===== src/rtl/trade_order_executor.sv =====
`default_nettype none
// ============================================================================
// Module   : trade_order_executor
// Brief    : Turns per-tick buy/sell indications into discrete orders, enforces
//            per-stock position limits and cooldown, buffers orders in a small
//            FIFO and issues them over a valid/ready handshake.
//            Optional macro TRADE_STATS_EN adds handshaken buy/sell counters.
// Revision : 1.0 - initial release
// ============================================================================
module trade_order_executor #(
    parameter int MAX_POS    = 15,
    parameter int FIFO_DEPTH = 4,
    parameter int COOLDOWN   = 3
) (
    input  logic        clk,
    input  logic        rst,
    input  logic        sig_valid,
    input  logic        buy_signal,
    input  logic        sell_signal,
    input  logic [1:0]  stock_id_in,
    output logic        order_valid,
    input  logic        order_ready,
    output logic        order_side,
    output logic [1:0]  order_stock_id,
    output logic [15:0] positions,
    output logic        fifo_full,
    output logic [7:0]  drop_count,
`ifdef TRADE_STATS_EN
    output logic [15:0] buy_count,
    output logic [15:0] sell_count,
`endif
    output logic [7:0]  conflict_count
);

    localparam int c_AW  = (FIFO_DEPTH > 1) ? $clog2(FIFO_DEPTH) : 1;
    localparam int c_CW  = c_AW + 1;
    localparam int c_CDW = (COOLDOWN > 0) ? $clog2(COOLDOWN + 1) : 1;
    localparam logic [c_CW-1:0]  c_DEPTH   = c_CW'(FIFO_DEPTH);
    localparam logic [c_CDW-1:0] c_CD_LOAD = c_CDW'(COOLDOWN);
    localparam logic [3:0]       c_MAX     = 4'(MAX_POS);

    logic [3:0]      r_pos   [4];
    logic [c_CDW-1:0] r_cd   [4];
    logic [2:0]      r_mem   [FIFO_DEPTH];   // {side, stock_id}
    logic [c_AW-1:0] r_wr_ptr;
    logic [c_AW-1:0] r_rd_ptr;
    logic [c_CW-1:0] r_count;
    logic            r_full;
    logic [7:0]      r_drop;
    logic [7:0]      r_conflict;

    logic            w_valid;
    logic            w_pop;
    logic [3:0]      w_pos_sel;
    logic [c_CDW-1:0] w_cd_sel;
    logic            w_buy_cand;
    logic            w_sell_cand;
    logic            w_cand;
    logic            w_push;
    logic            w_drop;
    logic            w_conflict;
    logic [c_CW-1:0] w_count_nxt;

    assign w_valid   = (r_count != '0);
    assign w_pop     = w_valid && order_ready;
    assign w_pos_sel = r_pos[stock_id_in];
    assign w_cd_sel  = r_cd[stock_id_in];

    // A lone buy or sell becomes a candidate only if the limit and cooldown allow it
    assign w_buy_cand  = sig_valid && buy_signal && !sell_signal &&
                         (w_pos_sel < c_MAX) && (w_cd_sel == '0);
    assign w_sell_cand = sig_valid && sell_signal && !buy_signal &&
                         (w_pos_sel != 4'd0) && (w_cd_sel == '0);
    assign w_cand      = w_buy_cand || w_sell_cand;

    // A full FIFO still accepts a push when the head leaves on the same edge
    assign w_push      = w_cand && (!r_full || w_pop);
    assign w_drop      = w_cand && !w_push;
    assign w_conflict  = sig_valid && buy_signal && sell_signal;
    assign w_count_nxt = r_count + c_CW'(w_push) - c_CW'(w_pop);

    // Order FIFO storage, pointers, occupancy and registered full flag
    always_ff @(posedge clk) begin
        if (rst) begin
            for (int i = 0; i < FIFO_DEPTH; i++) begin
                r_mem[i] <= 3'd0;
            end
            r_wr_ptr <= '0;
            r_rd_ptr <= '0;
            r_count  <= '0;
            r_full   <= 1'b0;
        end else begin
            if (w_push) begin
                r_mem[r_wr_ptr] <= {w_sell_cand, stock_id_in};
                r_wr_ptr        <= r_wr_ptr + 1'b1;
            end
            if (w_pop) begin
                r_rd_ptr <= r_rd_ptr + 1'b1;
            end
            r_count <= w_count_nxt;
            r_full  <= (w_count_nxt == c_DEPTH);
        end
    end

    // Positions commit at enqueue; cooldown load wins over the per-cycle decrement
    always_ff @(posedge clk) begin
        if (rst) begin
            for (int i = 0; i < 4; i++) begin
                r_pos[i] <= 4'd0;
                r_cd[i]  <= '0;
            end
        end else begin
            for (int i = 0; i < 4; i++) begin
                if (w_push && (stock_id_in == 2'(i))) begin
                    r_cd[i]  <= c_CD_LOAD;
                    r_pos[i] <= w_sell_cand ? (r_pos[i] - 4'd1) : (r_pos[i] + 4'd1);
                end else if (r_cd[i] != '0) begin
                    r_cd[i] <= r_cd[i] - 1'b1;
                end
            end
        end
    end

    // Saturating drop and conflict counters
    always_ff @(posedge clk) begin
        if (rst) begin
            r_drop     <= 8'd0;
            r_conflict <= 8'd0;
        end else begin
            if (w_drop && (r_drop != 8'hFF)) begin
                r_drop <= r_drop + 8'd1;
            end
            if (w_conflict && (r_conflict != 8'hFF)) begin
                r_conflict <= r_conflict + 8'd1;
            end
        end
    end

`ifdef TRADE_STATS_EN
    logic [15:0] r_buy_count;
    logic [15:0] r_sell_count;

    // Saturating counts of handshaken orders per side
    always_ff @(posedge clk) begin
        if (rst) begin
            r_buy_count  <= 16'd0;
            r_sell_count <= 16'd0;
        end else if (w_pop) begin
            if (!r_mem[r_rd_ptr][2] && (r_buy_count != 16'hFFFF)) begin
                r_buy_count <= r_buy_count + 16'd1;
            end
            if (r_mem[r_rd_ptr][2] && (r_sell_count != 16'hFFFF)) begin
                r_sell_count <= r_sell_count + 16'd1;
            end
        end
    end

    assign buy_count  = r_buy_count;
    assign sell_count = r_sell_count;
`endif

    for (genvar g = 0; g < 4; g++) begin : g_pos
        assign positions[4*g +: 4] = r_pos[g];
    end

    assign order_valid    = w_valid;
    assign order_side     = w_valid && r_mem[r_rd_ptr][2];
    assign order_stock_id = w_valid ? r_mem[r_rd_ptr][1:0] : 2'd0;
    assign fifo_full      = r_full;
    assign drop_count     = r_drop;
    assign conflict_count = r_conflict;

endmodule
`default_nettype wire


===== config.mk =====
export PLATFORM = asap7
export DESIGN_NAME = trade_order_executor
export DESIGN_NICKNAME = d
export VERILOG_FILES = /design/src/rtl/trade_order_executor.sv
export SDC_FILE = /design/constraint.sdc
export NUM_CORES = 1
export LEC_CHECK = 0
export BUFFER_PORTS_ARGS = -buffer_cell BUFx2_ASAP7_75t_R
export CAP_MARGIN = 10
export CORE_MARGIN = 2.5
export CORE_UTILIZATION = 45
export CORNER = WC
export DETAILED_ROUTE_END_ITERATION = 6
export HOLD_SLACK_MARGIN = 6.0
export PLACE_DENSITY = 0.66
export SLEW_MARGIN = 40
export SYNTH_ARGS = -nofsm -noshare
export SYNTH_HDL_FRONTEND = slang
export SYNTH_SLANG_ARGS = --single-unit
export TNS_END_PERCENT = 20

===== constraint.sdc =====
# times in ps, capacitances in fF
create_clock -name clk -period 1030 [get_ports clk]
set_input_delay 103 -clock clk [delete_from_list [all_inputs] [get_ports clk]]
set_output_delay 103 -clock clk [all_outputs]
set_load 2 [all_outputs]

# Yosys cells after proc, flatten, opt, wreduce, memory -nomap -nowiden
# Memories as Yosys holds them, arrays and structs flattened. A register that Yosys moved wholly into a read port is not among the register bits.
# Index checks and enable logic that the tools add are counted.
classes:
  n_reduce_logical: 34
  eq_ne: 6
  n_bitwise: 12
  add_sub_neg: 18
  muxes: 55
  magnitude_cmp: 1
op_table:
  columns: ["cell", "count"]
  rows:
  - ["$mux W1", 34]
  - ["$mux W4", 8]
  - ["$mux W2", 12]
  - ["$logic_and A1 B1 Y1", 19]
  - ["$add A4 B1 Y4 const B", 4]
  - ["$add A8 B1 Y8 const B", 2]
  - ["$ne A8 B8 Y1 const B", 2]
  - ["$sub A4 B1 Y4 const B", 4]
  - ["$or A1 B1 Y1", 12]
  - ["$reduce_bool A2 Y1", 4]
  - ["$sub A2 B1 Y2 const B", 4]
  - ["$add A2 B1 Y2 const B", 2]
  - ["$eq A2 B2 Y1 const B", 2]
  - ["$logic_not A1 Y1", 4]
  - ["$logic_not A2 Y1", 2]
  - ["$lt A4 B4 Y1 const B", 1]
  - ["$reduce_bool A4 Y1", 1]
  - ["$add A3 B1 Y3", 1]
  - ["$eq A3 B3 Y1 const B", 1]
  - ["$mux W3", 1]
  - ["$reduce_bool A3 Y1", 1]
  - ["$reduce_or A3 Y1", 1]
  - ["$sub A3 B1 Y3", 1]
  - ["$eq A2 B1 Y1 const B", 1]
  - ["$logic_or A1 B1 Y1", 2]
word_totals:
  ff_bits: 24
  wordCells: 135
  output_inout_bits: 37
  mem_bits_rw: 36
  in_bits: 8
  mem_count: 3
memory_table:
  columns: ["memory", "words", "width", "read_ports", "rd_ports_with_merged_regs", "wr", "line", "rtl"]
  rows:
  - ["r_pos", 4, 4, 5, 0, 4, "42", "logic [3:0] r_pos [4];"]
  - ["r_mem", 4, 3, 1, 1, 4, "44", "logic [2:0] r_mem [FIFO_DEPTH];"]
  - ["r_cd", 4, 2, 5, 0, 4, "43", "logic [c_CDW-1:0] r_cd [4];"]

# Depth between registers and ports, before layout
# Gate-level depths: netlist (run 1).
logic_depth:
  word_depth: 12
  depth_mapped: 16
  depth_no_buf: 12

# Worst setup path before layout (run 1)
# Ideal clock, no wire load.
synth_timing:
  path_kind: "in2reg"
  from: "input port stock_id_in[1]"
  to: "register r_full, in the netlist fifo_full"
  setup_slack_ps: 296.1
  cell_stages: 16
  t_required_ps: 1003.1
  arrival_time_ps: 707.0
  path_cell_list: "INVx1 BUFx4f AO211x2 AND4x2 AO21x1 BUFx6f INVx5 OA211x2 OA21x2 BUFx6f FAx1 XNOR2x2 XNOR2x2 AND2x2 OA211x2 BUFx6f"
synth_via:
  elab_chain_len: 9
  word_cells_on_any_way: 14
  classes_between: "add/sub: 2; order compare: 1; eq/ne: 1; reduce/logical: 8; memory: 2"
synth_rtl:
  columns: ["element", "line", "rtl"]
  rows:
  - ["start: declaration", "20", "input logic [1:0] stock_id_in,"]
  - ["$mem_v2 Z4 W4", null, null]
  - ["$lt A4 B4 Y1 or $reduce_bool A4 Y1 (tied branches)", "71, 73", null]
  - ["$logic_and A1 B1 Y1 (on tied branches)", "70, 72", null]
  - ["$logic_and A1 B1 Y1 (on tied branches)", "71, 73", null]
  - ["$logic_or A1 B1 Y1 *", "74", "assign w_cand = w_buy_cand || w_sell_cand;"]
  - ["$logic_and A1 B1 Y1 *", "77", "assign w_push = w_cand && (!r_full || w_pop);"]
  - ["$add A3 B1 Y3 *", "80", "assign w_count_nxt = r_count + c_CW'(w_push) - c_CW'(w_pop);"]
  - ["$sub A3 B1 Y3 *", "80", null]
  - ["$eq A3 B3 Y1 *", "101", "r_full <= (w_count_nxt == c_DEPTH);"]
  - ["end signal: assignment", "101", null]
  - ["end: declaration", "48", "logic r_full;"]
# Every way passes the cells marked *; elsewhere a longest branch is shown, timed or not.
# A chain may end at the register's enable or synchronous reset.

# Final worst setup path (run 1)
# Same ends and word-level chain as after synthesis.

==> summary.md, run 1 <==
| Metric | Value |
|---|---|
| Clk_skew | 6.24 ps |
| GRT Util Overall | 4.92% |
| Setup TNS | 0 ps |
| Total setup buffers inserted after CTS | 0 |
| Congestion Overflow GR | 0 |
| Synth unique cells | 33 |
| H-tree levels | 3 |
| Ports | 45 |
| Synthesized flop and latch total | 62 |
| Worst-path clk slew | 29 ps |
| Outcome | completed |
| Final Instance Area | 57.5 sq um |
| Cell count after synthesis | 399 |
| Final std cells w/o fill | 515 |
| Slew @ Worst Pin | 177 ps |
| Final setup margin | 217 ps |
| Most frequent cells in the layout | 62 x DFFHQNx1, 55 x INVx1, 48 x BUFx2, 25 x NAND2x1, 23 x AO21x1 |
| CTS sink count | 62 |
| Leakage | 0.758 uW |
| Root Buffer | BUFx4 |
| CTS Buf Count | 9 |
| Setup-failing EPs final | 0 |
| Post-DP Area | 55.5 sq um |
| Number of I/O port buffers | 44 |
| Global-route wire length before repair | 1.56 mm |
| Avg WL per Cell | 1.92 microns |
| Post-DP HPWL | 778 microns |
| Hold-fix buffers, CTS | 0 |
| Synth async-reset ratio | 0% |
| Iteration-0 DRC Markers | 91 |
| Dpl cells | 499 |
| Pre-antenna DRT Iters | 4 |
| Clock Latency Late Sink | 91 ps |
| Syn Area/Cell | 0.131 sq um |
| P&R area growth vs syn | 10.4% |
| Ant. Diodes | 0 |
| CP arrival | 882 ps |
| Commonest non-fill, non-tap cell in the layout | DFFHQNx1 |
| Slew headroom | 44.5% |
| DRC Markers | 0 |
| Initial core utilization | 46.3% |
| Ys Warns | 1 |
| Synthesized Nets | 412 |
| Max Root-Sink Buffers | 2 |
| Vias in the first global route | 3161 |
| Pre-CTS setup slack | 123 ps |
| Height of the die | 15.8 microns |
| Netlist area before placement | 52.1 sq um |
| Routed wire length | 989 microns |
| Final hold viol count | 0 |
| Layout Nets | 445 |
| DIE WIDTH | 15.8 microns |
| Period utilisation layout | 78.9% |
| Fmax | 1.23 GHz |
| Gp weighted congestion | 0.543 |
| Hold Path Class | input port to flip-flop |
| Worst EP required | 1099 ps |
| Largest net degree at the start of global routing | 22 |
| Top-area cell type share of the netlist area | 34.7% |
| CTS tree | done |
| Yosys top cell by area | DFFHQNx1 |
| Util after Layout | 51.1% |
| RSZ-0062 raised after global routing | false |
| Startpoint Class | input port |
| Vias per cell | 6.53 |
| Rows | 39 |
| Max cap viols | 0 |
| Worst setup EP type | flip-flop |
| Synth top area cells | DFFHQNx1 35%, XNOR2x2 5.2%, INVx1 4.6%, AO211x2 4.5%, NAND2x1 4.2% |
| Final min period | 813 ps |
| CTS resizes | 0 |
| CP max FO | 14 |
| Layout cell share with drive strength beyond 1 | 33.9% |
| Final Slew Violations | 0 |
| Register area share after synthesis | 34.7% |
| Ys flop type | DFFHQNx1 |
| WS Path Type | input port to flip-flop |
| Antenna Violating Nets Remaining | 0 |
| Peak supply drop | 1180 uV |
| Total die area | 248 sq um |
| PwrDens | 2530 nW/um^2 |
| CORE AREA | 113 sq um |
| Via Count | 3365 |
==> cells in the mapped netlist, types with 5 or more instances <==
| cell type | n |
|---|---|
| AND2x2 | 20 |
| AND3x1 | 22 |
| AO211x2 | 10 |
| AO21x1 | 23 |
| AOI211x1 | 6 |
| AOI21x1 | 9 |
| BUFx2 | 17 |
| BUFx6f | 6 |
| DFFHQNx1 | 62 |
| FAx1 | 5 |
| INVx1 | 55 |
| NAND2x1 | 25 |
| NOR2x1 | 15 |
| OA211x2 | 13 |
| OA21x2 | 14 |
| OAI21x1 | 16 |
| OAI22x1 | 5 |
| OR2x2 | 5 |
| OR3x1 | 21 |
| XNOR2x2 | 17 |
==> worst max-delay path, stage by stage <==
cell and delay (ps):
BUFx2 50, INVx1 85, AO211x2 69, AND4x2 72, AO21x1 107, INVx5 61, OA211x2 66, OA21x2 49
FAx1 37, XNOR2x2 64, XNOR2x2 42, AND2x2 30, OA211x2 39
==> sequential cells by signal, indices dropped and copies added (netlist names), named ones only <==
| signal | cells |
|---|---|
| r_rd_ptr | 2 |
| r_count | 3 |
| fifo_full | 1 |
| r_wr_ptr | 2 |
| r_pos | 16 |
| conflict_count | 8 |
| drop_count | 8 |
| r_cd | 8 |
| r_mem | 12 |
==> area by class of cell <==
type,instances,area (sq um)
fillers,612,55.1
flip-flops and latches,62,18.1
clock buffers,15,1.94
clock inverters,1,0.0729
inverters,57,2.57
repair buffers,46,3.35
multi-input cells,256,29.2
well taps,78,2.27
==> kinds of logic (layout without fill, tap and decap cells) <==
kind of cell / Yosys count / after routing / synth area share (%)
AOI/OAI and AO/OA: 104 / 104 / 25.1
xor gates and xnor gates: 17 / 17 / 5.23
adders and majority gates: 5 / 5 / 1.96
buffers and inverters: 81 / 119 / 9.20
DFF: 62 / 62 / 34.7
and+or+nand+nor: 130 / 130 / 23.9
==> path summary, 6_finish.rpt <==
path                          start                 to  slack (ps)  cells after the start
setup reg to reg        r_pos[3][0]          fifo_full         249                     12
hold reg to reg   conflict_count[7]  conflict_count[7]          86                      1
hold / removal       stock_id_in[1]        r_mem[0][1]          77                      2
setup / recovery     stock_id_in[1]          fifo_full         217                     13
==> layer usage <==
layer,track usage (%),up-vias,wire (microns)
M7,0,-,0
M6,0,0,0
M5,1.81,0,37
M4,2.74,35,87
M3,9.57,121,474
M2,9.92,1804,390
M1,-,1405,-
==> report_power, final <==
| part | total, uW | internal [uW] | switching (uW) |
|---|---|---|---|
| Combinational | 31.8 | 15.1 | 16.1 |
| Sequential | 66.2 | 61.8 | 4.26 |
| Clock | 47.3 | 27.5 | 19.8 |
==> through the flow <==
step,hold slack [ps],power (uW)
after global routing,70.5,150
after detailed placement,85.7,101
final,76.7,145
after global placement,83.5,100
after CTS,71.7,147
after floorplan,79.3,97.4
No activity file was read; power rests on OpenSTA's default activity.
==> run 2, diff against run 1 <==
- clock period: 1030 -> 805 ps (I/O delays scaled with it)
==> run 2 against run 1 <==
Clock skew fell by 0.42 ps. First-iteration DRC count rose by 4.4%. Total power rose by 42%. Die area did not move. Count of clock-buffer cells in the layout did not move. Worst hold slack got worse by 18 ps. Sequential power rose by 28%. Cell count rose by 1.2%. Global-route usage rose by 0.18 points. Wire length rose by 1.4%.
==> summary.md, run 2 (synthesis gave the netlist of run 1 again) <==
| Metric | Value |
|---|---|
| FF-to-FF End | fifo_full |
| R2R Setup Slk | 137 ps (-112 ps) |
| Hold WS | 58.4 ps (-18.3 ps) |
| Flip-flop count of the largest register after layout | 16 (unchanged) |
| Gp weighted congestion | 0.541 (-0.31%) |
| Total setup buffers inserted after CTS | 0 (unchanged) |
| Largest net degree at the start of global routing | 34 (+55%) |
| FF-to-FF path depth | 12 (unchanged) |
| DRC Markers | 0 (unchanged) |
| Congestion Overflow GR | 0 (unchanged) |
| Post-DP HPWL | 775 microns (-0.42%) |
| Setup TNS | 0 ps (unchanged) |
| Ant. Diodes | 0 (unchanged) |
| CTS tree | done |
| Regs by FF count | r_pos: 16 flops, r_mem: 12 flops |
| Vias per cell | 6.55 (+0.17%) |
| Commonest non-fill, non-tap cell in the layout | DFFHQNx1 |
| Period utilisation layout | 82.9% |
| H-tree levels | 3 (unchanged) |
| Final Instance Area | 58.7 sq um (+2.1%) |
| Via Count | 3410 (+1.3%) |
| Worst-path clk slew | 32 ps (+4 ps) |
| Startpoint Class | flip-flop |
| Worst setup EP type | flip-flop |
| CTS resizes | 0 (unchanged) |
| Critical path buffer and inverter count | 1 (-2) |
| Slew @ Worst Pin | 171 ps (-6.49 ps) |
| CORE AREA | 113 sq um (unchanged) |
| Worst hold endpoint | r_mem[0][0] |
| Cells along the critical path | AND2x2 -> AO211x2 -> AND4x2 -> AO21x1 -> INVx5 -> OA211x2 -> OA21x2 -> FAx1 -> XNOR2x2 -> XNOR2x2 -> AND2x2 -> OA211x2 |
| Post-DP Area | 56.0 sq um (+0.84%) |
| Max cap viols | 0 (unchanged) |
| Final Slew Violations | 0 (unchanged) |
| CTS Buf Count | 9 (unchanged) |
| CP arrival | 739 ps (-142 ps) |
| Worst EP required | 877 ps (-222 ps) |
| RSZ-0062 raised after global routing | false |
| Hold Path Class | input port to flip-flop |
| CP max FO | 9 (-5) |
| Root Buffer | BUFx4 |
| Clock Latency Late Sink | 92 ps (about the same) |
| GRT Util Overall | 5.10% (+0.18 points) |
| Slew headroom | 46.6% (+2.0 points) |
| Fmax | 1.50 GHz |
| PwrDens | 3520 nW/um^2 (+39%) |
| DIE WIDTH | 15.8 microns (unchanged) |
| Setup-failing EPs final | 0 (unchanged) |
| Clk_skew | 5.81 ps (-0.423 ps) |
| Most frequent cells in the layout | 62 x DFFHQNx1, 55 x INVx1, 50 x BUFx2, 25 x NAND2x1, 23 x AO21x1 |
| Peak supply drop | 1770 uV (+50%) |
| P&R area growth vs syn | 12.7% |
| Hold-fix buffers, CTS | 0 (unchanged) |
| Final hold viol count | 0 (unchanged) |
| Total die area | 248 sq um (unchanged) |
| Initial core utilization | 46.3% (unchanged) |
| Leakage | 0.784 uW (+3.5%) |
| Largest register by flop count | r_pos |
| Hold path startpoint | stock_id_in[0] |
| Layout cell share with drive strength beyond 1 | 34.8% (+0.90 points) |
| Delay-heaviest family, CP | compound AO/OA/AOI/OAI gates |
| Global-route wire length before repair | 1.63 mm (+3.9%) |
| Height of the die | 15.8 microns (unchanged) |
| Iteration-0 DRC Markers | 95 (+4.4%) |
| Rows | 39 (unchanged) |
| Final min period | 668 ps |
| Outcome | completed |
| Ports | 45 (unchanged) |
| CTS sink count | 62 (unchanged) |
| Max Root-Sink Buffers | 2 (unchanged) |
| Slowest CP cell | DFFHQNx1 |
| CP peak stage delay | 116 ps (+8 ps) |
| Layout Nets | 451 (+1.3%) |
| Routed wire length | 1.00 mm (+1.4%) |
| Avg WL per Cell | 1.93 microns (+0.25%) |
| WS Path Type | flip-flop to flip-flop |
| Pre-antenna DRT Iters | 3 (-1) |
| Number of I/O port buffers | 44 (unchanged) |
| Antenna Violating Nets Remaining | 0 (unchanged) |
| R2r startpoint | r_pos[1][1] |
| Vias in the first global route | 3342 (+5.7%) |
| Hold depth | 2 (unchanged) |
run 2: layer usage:
metal | global-route usage [%] | wire length, microns | part of all wire, % | up-vias
M1 | - | - | - | 1417
M2 | 10.7 | 397 | 40 | 1836
M3 | 9.80 | 477 | 48 | 121
M4 | 2.46 | 87 | 8.7 | 36
M5 | 1.98 | 41 | 4.1 | 0
M6 | 0 | 0 | 0 | 0
M7 | 0 | 0 | 0 | -
run 2: power by group:
group          switching [uW]  leakage (uW)  internal [uW]
Clock                    27.4        0.0536           52.8
Combinational            21.3         0.572           19.7
Sequential               5.40         0.158           79.0
run 2: worst reg2reg max path, stage by stage, from the launching register on:
cell and delay, ps:
DFFHQNx1 116, AND2x2 45, AO211x2 37, AND4x2 52
AO21x1 48, INVx5 28, OA211x2 58, OA21x2 50
FAx1 38, XNOR2x2 65, XNOR2x2 43, AND2x2 31
OA211x2 39
run 2: cell type report:
cell class                 instances  area, sq um
fill                             600         53.9
multi-input combinational        256         29.2
sequential                        62         18.1
timing repair buffer              52         3.82
clock buffer                      15         2.67
inverter                          57         2.57
tap                               78         2.27
clock inverter                     1       0.0729
run 2: per-stage QoR:
stage          setup slack (ps)  utilization [%]  total power (uW)  cells
2_1_floorplan              93.6                -               124    399
3_3_place_gp               61.4             49.7               129    505
3_5_place_dp               50.8             49.7               129    505
4_1_cts                     140             52.2               208    521
5_1_grt                     120             52.2               213    521
6_report                    137             52.2               207    521
run 2: worst max-delay path by stage:
stage                               from        end  slack, ps  cells past startpoint
final                        r_pos[1][1]  fifo_full        137                     12
after global routing         r_pos[1][1]  fifo_full        120                     12
after CTS                    r_pos[1][1]  fifo_full        140                     12
after detailed placement  stock_id_in[0]  fifo_full         51                     14
after global placement    stock_id_in[0]  fifo_full         61                     14
after floorplan           stock_id_in[1]  fifo_full         94                     16
==> run 3, diff against run 2 <==
- clock period: 805 -> 655 ps (I/O delays scaled with it)
==> run 3 against run 2 <==
Clock skew down 0.13 ps. Via count up 3.8%. Setup slack worse by 100 ps. Die area unchanged. Worst hold slack worse by 39 ps. Count of clock-buffer cells in the layout down 2. Register-to-register slack worse by 100 ps. Largest cell class unchanged.
==> summary.md, run 3 (synthesis gave the netlist of run 1 again) <==
| Metric | Value |
|---|---|
| Outcome | completed |
| Initial core utilization | 46.3% (unchanged) |
| Startpoint Class | flip-flop |
| Clock Latency Late Sink | 91 ps (about the same) |
| Ant. Diodes | 0 (unchanged) |
| Most frequent cells in the layout | 75 x BUFx2, 62 x DFFHQNx1, 55 x INVx1, 25 x NAND2x1, 23 x AO21x1 |
| Setup-failing EPs final | 0 (unchanged) |
| Antenna Violating Nets Remaining | 0 (unchanged) |
| Final std cells w/o fill | 548 (+5.2%) |
| Vias in the first global route | 3477 (+4.0%) |
| Multi-input logic area | 29.2 sq um (unchanged) |
| CTS sink count | 62 (unchanged) |
| Layout Nets | 478 (+6.0%) |
| Regs by FF count | r_pos: 16 flops, r_mem: 12 flops |
| Iteration-0 DRC Markers | 82 (-14%) |
| Hold Path Class | input port to flip-flop |
| DR WL M4 | 86 microns (-1.1%) |
| Layout cell share with drive strength beyond 1 | 38.5% (+3.7 points) |
| Peak supply drop | 1570 uV (-11%) |
| CP arrival | 691 ps (-49 ps) |
| Largest net degree at the start of global routing | 27 (-21%) |
| Avg WL per Cell | 1.86 microns (-3.1%) |
| Fmax | 1.61 GHz (+7.7%) |
| CORE AREA | 113 sq um (unchanged) |
| DIE WIDTH | 15.8 microns (unchanged) |
| M3 usage | 10.4% (+0.64 points) |
| Final min period | 620 ps (-47.7 ps) |
| Slew @ Worst Pin | 167 ps (-4.35 ps) |
| WL M2 | 390 microns (-1.8%) |
| Congestion Overflow GR | 0 (unchanged) |
| Max Root-Sink Buffers | 2 (unchanged) |
| M2 Usage GRT | 10.4% (-0.25 points) |
| Rows | 39 (unchanged) |
| Final hold viol count | 0 (unchanged) |
| Worst setup EP type | flip-flop |
| Fillers | 627 (+4.5%) |
| Slew headroom | 47.9% (+1.4 points) |
| Delay-heaviest family, CP | compound AO/OA/AOI/OAI gates |
| Busiest grt layer | M3 |
| Largest register by flop count | r_pos |
| Worst EP required | 726 ps (-151 ps) |
| Global-route wire length before repair | 1.64 mm (+0.86%) |
| Worst-path clk slew | 33 ps (about the same) |
| DRC Markers | 0 (unchanged) |
| Tot Pwr | 234 uW (+13%) |
| GRT Util Overall | 5.15% (+0.053 points) |
| Gp weighted congestion | 0.558 (+3.1%) |
| Total die area | 248 sq um (unchanged) |
| Hold-fix buffers, CTS | 0 (unchanged) |
| CTS tree | done |
| CTS Buf Count | 9 (unchanged) |
| Max cap viols | 0 (unchanged) |
| Number of I/O port buffers | 44 (unchanged) |
| Clk_skew | 5.69 ps (-0.127 ps) |
| Critical path buffer and inverter count | 1 (unchanged) |
| Via Count | 3538 (+3.8%) |
| Final Slew Violations | 0 (unchanged) |
| Leakage | 0.812 uW (+3.5%) |
| Period utilisation layout | 94.6% (+12 points) |
| Root Buffer | BUFx4 |
| Setup TNS | 0 ps (unchanged) |
| WS Path Type | flip-flop to flip-flop |
| Dpl cells | 532 (+5.3%) |
| Vias per cell | 6.46 (-1.4%) |
| Total setup buffers inserted after CTS | 0 (unchanged) |
| Commonest non-fill, non-tap cell in the layout | BUFx2 |
| Storage element area | 18.1 sq um (unchanged) |
| Ports | 45 (unchanged) |
| Slowest CP cell | DFFHQNx1 |
| Cells along the critical path | AND2x2 -> AO211x2 -> AND4x2 -> AO21x1 -> INVx5 -> OA211x2 -> OA21x2 -> FAx1 -> XNOR2x2 -> XNOR2x2 -> AND2x2 -> OA211x2 |
| CP max FO | 3 (-6) |
| Flip-flop count of the largest register after layout | 16 (unchanged) |
| CTS resizes | 0 (unchanged) |
| H-tree levels | 3 (unchanged) |
| GR Util M4 | 2.14% (-0.32 points) |
| Wire length on M3 | 510 microns (+6.9%) |
| PwrDens | 3880 nW/um^2 (+10%) |
| RSZ-0062 raised after global routing | false |
| Post-DP HPWL | 814 microns (+5.0%) |
| Routed wire length | 1.02 mm (+1.9%) |
| Height of the die | 15.8 microns (unchanged) |
| Pre-antenna DRT Iters | 4 (+1) |
| CP peak stage delay | 103 ps (-12 ps) |
| P&R area growth vs syn | 15.4% |
run 3: cell types whose count changed in the layout (fill, tap and decap cells not counted), sizes merged:
cell  change
BUF      +25
INV       +2
run 3: cell type report:
cell class	count	area share [%]
well taps	78	3.78
flip-flops and latches	62	30.1
repair buffers	79	9.87
multi-input cells	256	48.6
clock buffers	13	2.98
inverters	57	4.27
clock inverters	3	0.412
run 3: through the flow:
stage	area, sq um	setup slack, ps	hold WS, ps	utilization, %
after floorplan	52.1	-48.2	79.3	-
after global placement	58.1	5.26	83.7	51.6
after detailed placement	58.1	0.827	84.1	51.6
after CTS	60.1	31.5	15.6	53.4
after global routing	60.1	8.60	18.2	53.4
final	60.1	35.1	19.3	53.4
run 3: final timing paths:
path	slack [ps]	start	depth (start not counted)	end
setup / recovery	35	r_pos[3][1]	12	fifo_full
hold / removal	19	rst	2	conflict_count[7]
setup reg to reg	35	r_pos[3][1]	12	fifo_full
hold reg to reg	84	drop_count[7]	1	drop_count[7]
run 3: report_power, final:
group | internal (uW) | leakage, uW | total [uW] | switching (uW)
Clock | 42.3 | 0.0367 | 75.6 | 33.3
Combinational | 26.7 | 0.617 | 54.2 | 26.8
Sequential | 97.1 | 0.158 | 104 | 6.47
run 3: layer usage:
layer / up-vias / part of all wire, %
M4: 38 / 8.4
M5: 0 / 3.4
M1: 1471 / -
M3: 142 / 50
M7: - / 0
M2: 1887 / 38
M6: 0 / 0
